===== config.mk =====
export PLATFORM = ihp-sg13g2
export DESIGN_NAME = lb_window_reader
export DESIGN_NICKNAME = d
export VERILOG_FILES = /design/src/rtl/lb_window_reader.sv
export SDC_FILE = /design/constraint.sdc
export NUM_CORES = 1
export LEC_CHECK = 0
export ABC_AREA = 1
export BUFFER_PORTS_ARGS = -buffer_cell sg13g2_buf_2
export CORE_MARGIN = 22
export CORE_UTILIZATION = 54
export CTS_CLUSTER_SIZE = 7
export DETAILED_ROUTE_END_ITERATION = 8
export PLACE_DENSITY = 0.86
export SLEW_MARGIN = 10
export SYNTH_ARGS = -nofsm -noshare
export SYNTH_HDL_FRONTEND = slang
export SYNTH_SLANG_ARGS = --single-unit

===== constraint.sdc =====
create_clock -name clk -period 2.9 [get_ports clk]
set_input_delay 0.58 -clock clk [delete_from_list [all_inputs] [get_ports clk]]
set_output_delay 0.58 -clock clk [all_outputs]
set_load 0.05 [all_outputs]

===== src/rtl/lb_window_reader.sv =====
// lb_window_reader: walks a full line buffer, fetching WIN-wide entry triplets
// one start address at a time and handing each to a valid/ready consumer.
// A read that never answers is reissued after TIMEOUT waiting cycles.
module lb_window_reader #(
  parameter int LINE_W  = 28,
  parameter int WIN     = 3,
  parameter int TIMEOUT = 8
) (
  input  logic        clk,
  input  logic        rst,
  input  logic        lb_full,
  output logic        lb_rd_en,
  output logic [6:0]  lb_rd_addr,
  input  logic [23:0] lb_rd_data,
  input  logic        lb_data_valid,
  output logic [23:0] win_data,
  output logic        win_valid,
  input  logic        win_ready,
  output logic        line_done,
  output logic        retry,
  output logic        busy
);

  localparam int LAST  = LINE_W - WIN;
  localparam int CNT_W = $clog2(TIMEOUT + 1);

  typedef enum logic [2:0] {
    IDLE,
    REQ,
    WAIT,
    OUT,
    DONE
  } state_t;

  state_t             state, state_nxt;
  logic [6:0]         addr, addr_nxt;
  logic [CNT_W-1:0]   cnt, cnt_nxt;
  logic               capture;

  // State register; reset abandons any line in flight.
  always_ff @(posedge clk or posedge rst) begin
    if (rst) begin
      state <= IDLE;
    end else begin
      state <= state_nxt;
    end
  end

  // Next-state logic plus the one-cycle strobes (read request, retry, done).
  always_comb begin
    state_nxt = state;
    addr_nxt  = addr;
    cnt_nxt   = cnt;
    capture   = 1'b0;
    lb_rd_en  = 1'b0;
    retry     = 1'b0;
    line_done = 1'b0;
    case (state)
      IDLE: begin
        if (lb_full) begin
          addr_nxt  = '0;
          state_nxt = REQ;
        end
      end
      REQ: begin
        lb_rd_en  = 1'b1;
        cnt_nxt   = '0;
        state_nxt = WAIT;
      end
      WAIT: begin
        // Returning data beats the timeout when both land on the same cycle.
        if (lb_data_valid) begin
          capture   = 1'b1;
          state_nxt = OUT;
        end else if (cnt >= CNT_W'(TIMEOUT - 1)) begin
          retry     = 1'b1;
          cnt_nxt   = CNT_W'(TIMEOUT);
          state_nxt = REQ;
        end else begin
          cnt_nxt = cnt + 1'b1;
        end
      end
      OUT: begin
        if (win_ready) begin
          if (addr < 7'(LAST)) begin
            addr_nxt  = addr + 1'b1;
            state_nxt = REQ;
          end else begin
            state_nxt = DONE;
          end
        end
      end
      DONE: begin
        line_done = 1'b1;
        state_nxt = IDLE;
      end
      default: begin
        state_nxt = IDLE;
      end
    endcase
  end

  // Address, timeout counter and captured window registers.
  always_ff @(posedge clk or posedge rst) begin
    if (rst) begin
      addr     <= '0;
      cnt      <= '0;
      win_data <= '0;
    end else begin
      addr <= addr_nxt;
      cnt  <= cnt_nxt;
      if (capture) begin
        win_data <= lb_rd_data;
      end
    end
  end

  assign lb_rd_addr = addr;
  assign win_valid  = (state == OUT);
  assign busy       = (state != IDLE);

endmodule


==> key figures, run 1 <==
STA
  – Final hold viol count: 0
  – Unrepaired setup endpoints after global routing: false
  – Slew Viols, Final: 0
  – Worst slew pin tran: 0.213 ns
  – Fin crit share: 0.569
  – Final setup vio count: 0
  – Setup Skew: 0.00240 ns
  – Crit path time final: 1.65 ns
  – TNS Setup: 0 ns
  – Max-slew headroom: 0.915
  – Max Freq: 0.606 GHz
  – Max-fanout violation count: 0
  – Worst setup margin: 1.25 ns

Routing
  – Via-to-Cell Ratio: 5.28
  – Metal4 WL post-DR: 35 um
  – Initial DRC Count: 41
  – Metal3 wire length: 2220 um
  – Wire length on Metal2: 3480 um
  – DRC viols: 0
  – Final ANT Viol Nets: 0
  – Via Count: 1,262
  – WL final: 5730 um
  – Routed len/inst: 24.0 um
  – Drt pass-1 iters: 4

Final layout
  – Final Core Density: 0.708
  – Share of layout cells above drive strength 1: 0.331
  – Nets: 268
  – Fin area: 3810 um2
  – Fillers: 268
  – Diodes inserted: 0
  – Syn-to-layout area delta: 24.9%

Setup path
  – Crit-path leading delay family: simple AND/OR/NAND/NOR gates
  – Crit path capture type: output pin
  – Slowest stage cell on the critical path: dfrbpq_1
  – Kind of critical path: reg -> out
  – Max incr delay on CP: 0.22 ns
  – Cell chain of the critical path: inv_2 -> nor3_2 -> nand2b_1 -> nor2_1 -> buf_2
  – FF-to-FF setup slack: 1.59 ns
  – Critical path launch point type: flop
  – CP arrival: 1.07 ns
  – CP required: 2.32 ns
  – CP Buf/Inv Count: 2
  – Crit-path max FO: 5

CTS
  – Hold_buf cts: 0
  – Clock buffer depth: 2
  – CTS resizes: 0
  – H-Tree Depth: 3
  – Reg clk slew, reported paths: 0.04 ns
  – Post-CTS Setup Bufs: 0
  – CTS tree: done
  – Clock sink count: 38
  – Clk Latency, worst-skew pair: 0.22 ns
  – Clock root buffer: buf_4
  – TritonCTS Buffers: 9

Global routing
  – Global route overflow: 0
  – Largest net degree at the start of global routing: 9
  – Initial antenna violation count: 0
  – Number of global-route vias before repair: 1,383
  – Total track usage: 0.0597
  – First-pass GRT wire length: 8960 um

Floorplan
  – Row Count: 19
  – Die Wd: 119 um
  – Die Span Y: 119 um
  – Core Area: 5380 um2
  – Io pins: 65
  – Die Area: 14,200 um2
  – # Taps: 0
  – Initial Utilization: 0.567

Synth
  – Syn_nets: 186
  – Cell area after synthesis: 3050 um2
  – Top FF cell, synth: dfrbpq_1
  – Avg Cell Area, Syn: 19.4 um2
  – Seq/Total Area, Yosys: 0.610
  – Synthesized flop and latch total: 38
  – Synth unique cells: 18
  – Share of the synthesized area in the top cell type: 0.610
  – YS warnings: 1
  – Top cell type by total area after synthesis: dfrbpq_1
  – Synth Instances: 157
  – Largest cells by area after synthesis: dfrbpq_1 (61%), mux2_1 (14%), nand2_1 (6.9%)

Placed design
  – DP Worst Slack: 1.28 ns
  – Dpl cell area: 3670 um2
  – I/O Buffers: 64
  – Placer Congestion: 0.543
  – HPWL Detailed: 4840 um

Pwr
  – Leakage: 120 nW
  – Peak supply drop: 3.86 mV
  – PD cells: 555 nW/um2

Job
  – Max-capacitance violation count: 0

Run status
  – Outcome: finished, final reports clean

Worst hold path
  – Worst hold path type: reg -> reg
## report_power, final
part	total (mW)	internal, mW	switching [mW]
registers	1.07	1.00	0.0742
logic	0.816	0.280	0.536
clock network	0.223	0.115	0.107
total	2.11	1.40	0.717
## cell families (layout without fill, tap and decap cells)
group / after synthesis / in the layout / synth area share
buf+inv: 19 / 101 / 0.0405
flops: 38 / 38 / 0.610
compound gates: 6 / 6 / 0.0190
simple gates: 70 / 70 / 0.187
mux: 24 / 24 / 0.143
## sequential cells by signal, indices dropped and copies added, names as in the netlist
| signal | count |
|---|---|
| cnt | 4 |
| win_data | 24 |
| state | 3 |
| lb_rd_addr | 7 |
## metrics by stage
step	hold slack (ns)	instances	power [mW]
after floorplan	0.268	157	1.67
after detailed placement	0.286	228	1.91
after global routing	0.317	239	2.22
final	0.298	239	2.11
after CTS	0.301	239	2.14
after global placement	0.286	228	1.90
## worst paths after layout
kind	cells past startpoint	startpoint	end
hold / removal	1	lb_rd_addr[5]	lb_rd_addr[5]
hold reg to reg	1	lb_rd_addr[5]	lb_rd_addr[5]
max in group asynchronous	5	rst	win_data[0]
setup / recovery	5	state[1]	retry
setup reg to reg	6	state[1]	win_data[16]
min in group asynchronous	2	rst	lb_rd_addr[3]
## area by class of cell
type,count,area [um2],area share
inverter,17,94.3,0.0248
sequential,38,1860,0.489
clock inverter,2,10.9,0.00286
timing repair buffer,73,646,0.170
clock buffer,9,131,0.0343
multi-input combinational,100,1070,0.280
## cells in the mapped netlist, drive strengths merged, types with 3 or more instances
master	number
nand2b	3
nor3	5
nand2	32
o21ai	3
nand3	11
nor2	15
mux2	24
dfrbpq	38
inv	17
## cells in the final DEF, fill, tap and decap left out
cell type,instances
inv_1,18
nor2b_1,1
inv_2,1
nor3_2,1
buf_1,9
o21ai_1,3
buf_2,64
nor3_1,4
nand2_1,29
nor2_1,15
a21oi_1,1
mux2_1,24
and2_1,2
buf_4,9
nand2_2,3
a22oi_1,2
dfrbpq_1,38
nor2b_2,1
nand3_1,11
nand2b_1,3
## worst register-to-register path: cells and delay by family, from the launching register on
family                 cells  stage delay, ns
muxes                      1            0.17
buffers and inverters      3            0.48
and+or+nand+nor            2            0.32
DFF                        1            0.22
## routing by layer
layer	vias to the layer above	GRT usage	part of all wire
Metal5	-	0	0
Metal4	0	0	0.0061
Metal3	8	0.0835	0.39
Metal2	547	0.166	0.61
Metal1	707	-	-
Power figures use the tool's default switching activity.
==> inputs of run 2 (changes only) <==
--- a/config.mk
+++ b/config.mk
@@ -8,10 +8,10 @@
 export ABC_AREA = 1
 export BUFFER_PORTS_ARGS = -buffer_cell sg13g2_buf_2
 export CORE_MARGIN = 22
-export CORE_UTILIZATION = 54
+export CORE_UTILIZATION = 45
 export CTS_CLUSTER_SIZE = 7
 export DETAILED_ROUTE_END_ITERATION = 8
-export PLACE_DENSITY = 0.86
+export PLACE_DENSITY = 0.76
 export SLEW_MARGIN = 10
 export SYNTH_ARGS = -nofsm -noshare
 export SYNTH_HDL_FRONTEND = slang
==> constraint.sdc (replaced) <==
create_clock -name clk -period 1.4 [get_ports clk]
set_input_delay 0.28 -clock clk [delete_from_list [all_inputs] [get_ports clk]]
set_output_delay 0.28 -clock clk [all_outputs]
set_load 0.05 [all_outputs]
==> run 2 against run 1 <==
  * Sequential share of layout area down 0.51 points
  * Clock skew up 0.0031 ns
  * Final area up 1.0%
==> key figures, run 2 (same netlist as run 1, synthesis figures left out) <==
Final layout
  – Most frequent cells in the layout: buf_2 (63), dfrbpq_1 (38), nand2_1 (29)
  – Syn-to-layout area delta: 26.2%
  – Reg with most FFs: win_data
  – Fillers: 349 (+30%)
  – Nets: 271 (+1.1%)
  – Final Core Density: 0.591 (-0.118)
  – Most common cell after layout, fill and taps aside: buf_2
  – Max FFs per register: 24 (unchanged)
  – Diodes inserted: 0 (unchanged)
  – Share of layout cells above drive strength 1: 0.331 (about the same)

STA
  – Setup Skew: 0.00550 ns (+0.00310 ns)
  – Worst setup margin: 0.0832 ns (-1.17 ns)
  – Crit path time final: 1.32 ns
  – TNS Setup: 0 ns (unchanged)
  – Unrepaired setup endpoints after global routing: false
  – Final hold viol count: 0 (unchanged)
  – Max-fanout violation count: 0 (unchanged)
  – Fin crit share: 0.941
  – Worst slew pin tran: 0.224 ns (+0.0105 ns)
  – Slew Viols, Final: 0 (unchanged)
  – Max Freq: 0.759 GHz
  – Final setup vio count: 0 (unchanged)
  – Max-slew headroom: 0.911 (-0.00418)

CTS
  – Clock buffer depth: 2 (unchanged)
  – Clock root buffer: buf_4
  – H-Tree Depth: 3 (unchanged)
  – Reg clk slew, reported paths: 0.04 ns (about the same)
  – CTS tree: done
  – Clk Latency, worst-skew pair: 0.22 ns (about the same)
  – TritonCTS Buffers: 9 (unchanged)
  – Clock sink count: 38 (unchanged)

Setup path
  – CP required: 1.12 ns (-1.20 ns)
  – Kind of critical path: reg -> out
  – CP arrival: 1.04 ns (-0.03 ns)
  – Critical path launch point type: flop
  – Max incr delay on CP: 0.22 ns (about the same)
  – Slowest stage cell on the critical path: dfrbpq_1
  – Crit-path max FO: 5 (unchanged)
  – FF-to-FF setup slack: 0.26 ns (-1.33 ns)
  – Crit path capture type: output pin
  – Cell chain of the critical path: inv_2 -> nor3_2 -> nand2b_1 -> nor2_2 -> buf_8

Global routing
  – Number of global-route vias before repair: 1,367 (-1.2%)
  – Total track usage: 0.0536 (-0.00603)
  – First-pass GRT wire length: 9270 um (+3.4%)
  – Global route overflow: 0 (unchanged)
  – Largest net degree at the start of global routing: 9 (unchanged)
  – Initial antenna violation count: 0 (unchanged)

Routing
  – Wire length on Metal2: 3780 um (+8.8%)
  – Initial DRC Count: 46 (+12%)
  – Metal3 wire length: 2170 um (-2.2%)
  – Via-to-Cell Ratio: 5.31 (+0.64%)
  – Drt pass-1 iters: 4 (unchanged)
  – WL final: 5970 um (+4.2%)
  – Routed len/inst: 24.7 um (+2.9%)
  – Via Count: 1,286 (+1.9%)
  – DRC viols: 0 (unchanged)
  – Metal4 WL post-DR: 20 um (-43%)
  – Final ANT Viol Nets: 0 (unchanged)
  – Top layer in use: Metal4

Placed design
  – Placer Congestion: 0.521 (-4.1%)
  – I/O Buffers: 64 (unchanged)
  – DP Worst Slack: 0.284 ns (-0.999 ns)
  – HPWL Detailed: 4940 um (+1.9%)

Pwr
  – Peak supply drop: 6.44 mV (+67%)
  – Leakage: 189 nW (+57%)
  – PD cells: 1150 nW/um2 (+110%)
  – Tot Pwr: 4.41 mW (+110%)

Floorplan
  – Io pins: 65 (unchanged)
  – Die Area: 16,000 um2 (+12%)
  – Initial Utilization: 0.468 (-0.0990)
  – Core Area: 6520 um2 (+21%)
  – Row Count: 21 (+2)
  – # Taps: 0 (unchanged)
  – Die Wd: 126 um (+6.0%)
  – Die Span Y: 126 um (+6.0%)

Run status
  – Outcome: finished, final reports clean

Job
  – Max-capacitance violation count: 0 (unchanged)

Worst hold path
  – Worst hold path type: in -> reg
-- run 2: worst paths after layout --
path	start	cells after the start	to
max in group asynchronous	rst	3	cnt[0]
hold / removal	lb_rd_data[17]	2	win_data[17]
hold reg to reg	lb_rd_addr[5]	1	lb_rd_addr[5]
setup / recovery	state[1]	5	retry
setup reg to reg	state[1]	5	win_data[5]
min in group asynchronous	rst	2	win_data[6]
-- run 2: metal layers --
layer   vias to the layer above  track usage
Metal1                      712            -
Metal2                      568        0.153
Metal3                        6       0.0720
Metal4                        0            0
Metal5                        -            0
-- run 2: area by class of cell --
class	count	area (um2)	area share
multi-input cells	100	1070	0.278
clock buffers	9	131	0.0339
clock inverters	2	10.9	0.00283
inverters	17	94.3	0.0245
repair buffers	76	682	0.177
flip-flops and latches	38	1860	0.484
-- run 2: critical path, delay by kind of cell (launching register included) --
family,cells,cell delay [ns]
flip-flops,1,0.22
buffers and inverters,2,0.17
AND/OR/NAND/NOR,3,0.44
-- run 2: what timing repair did --
action,CTS,global route
setup buffers,0,3
setup endpoints to repair,0,1
hold buffers,0,0
gates resized for setup,0,3
-- run 2: power by group --
part / switching, mW / internal, mW
clock network: 0.227 / 0.239
registers: 0.153 / 2.07
logic: 1.13 / 0.592
total: 1.51 / 2.90
-- run 2: stage by stage --
step           instances  cell area [um2]  hold slack, ns
2_1_floorplan        157             3050           0.268
3_3_place_gp         228             3670           0.282
3_5_place_dp         228             3670           0.284
4_1_cts              239             3810           0.248
5_1_grt              242             3850           0.237
6_report             242             3850           0.257
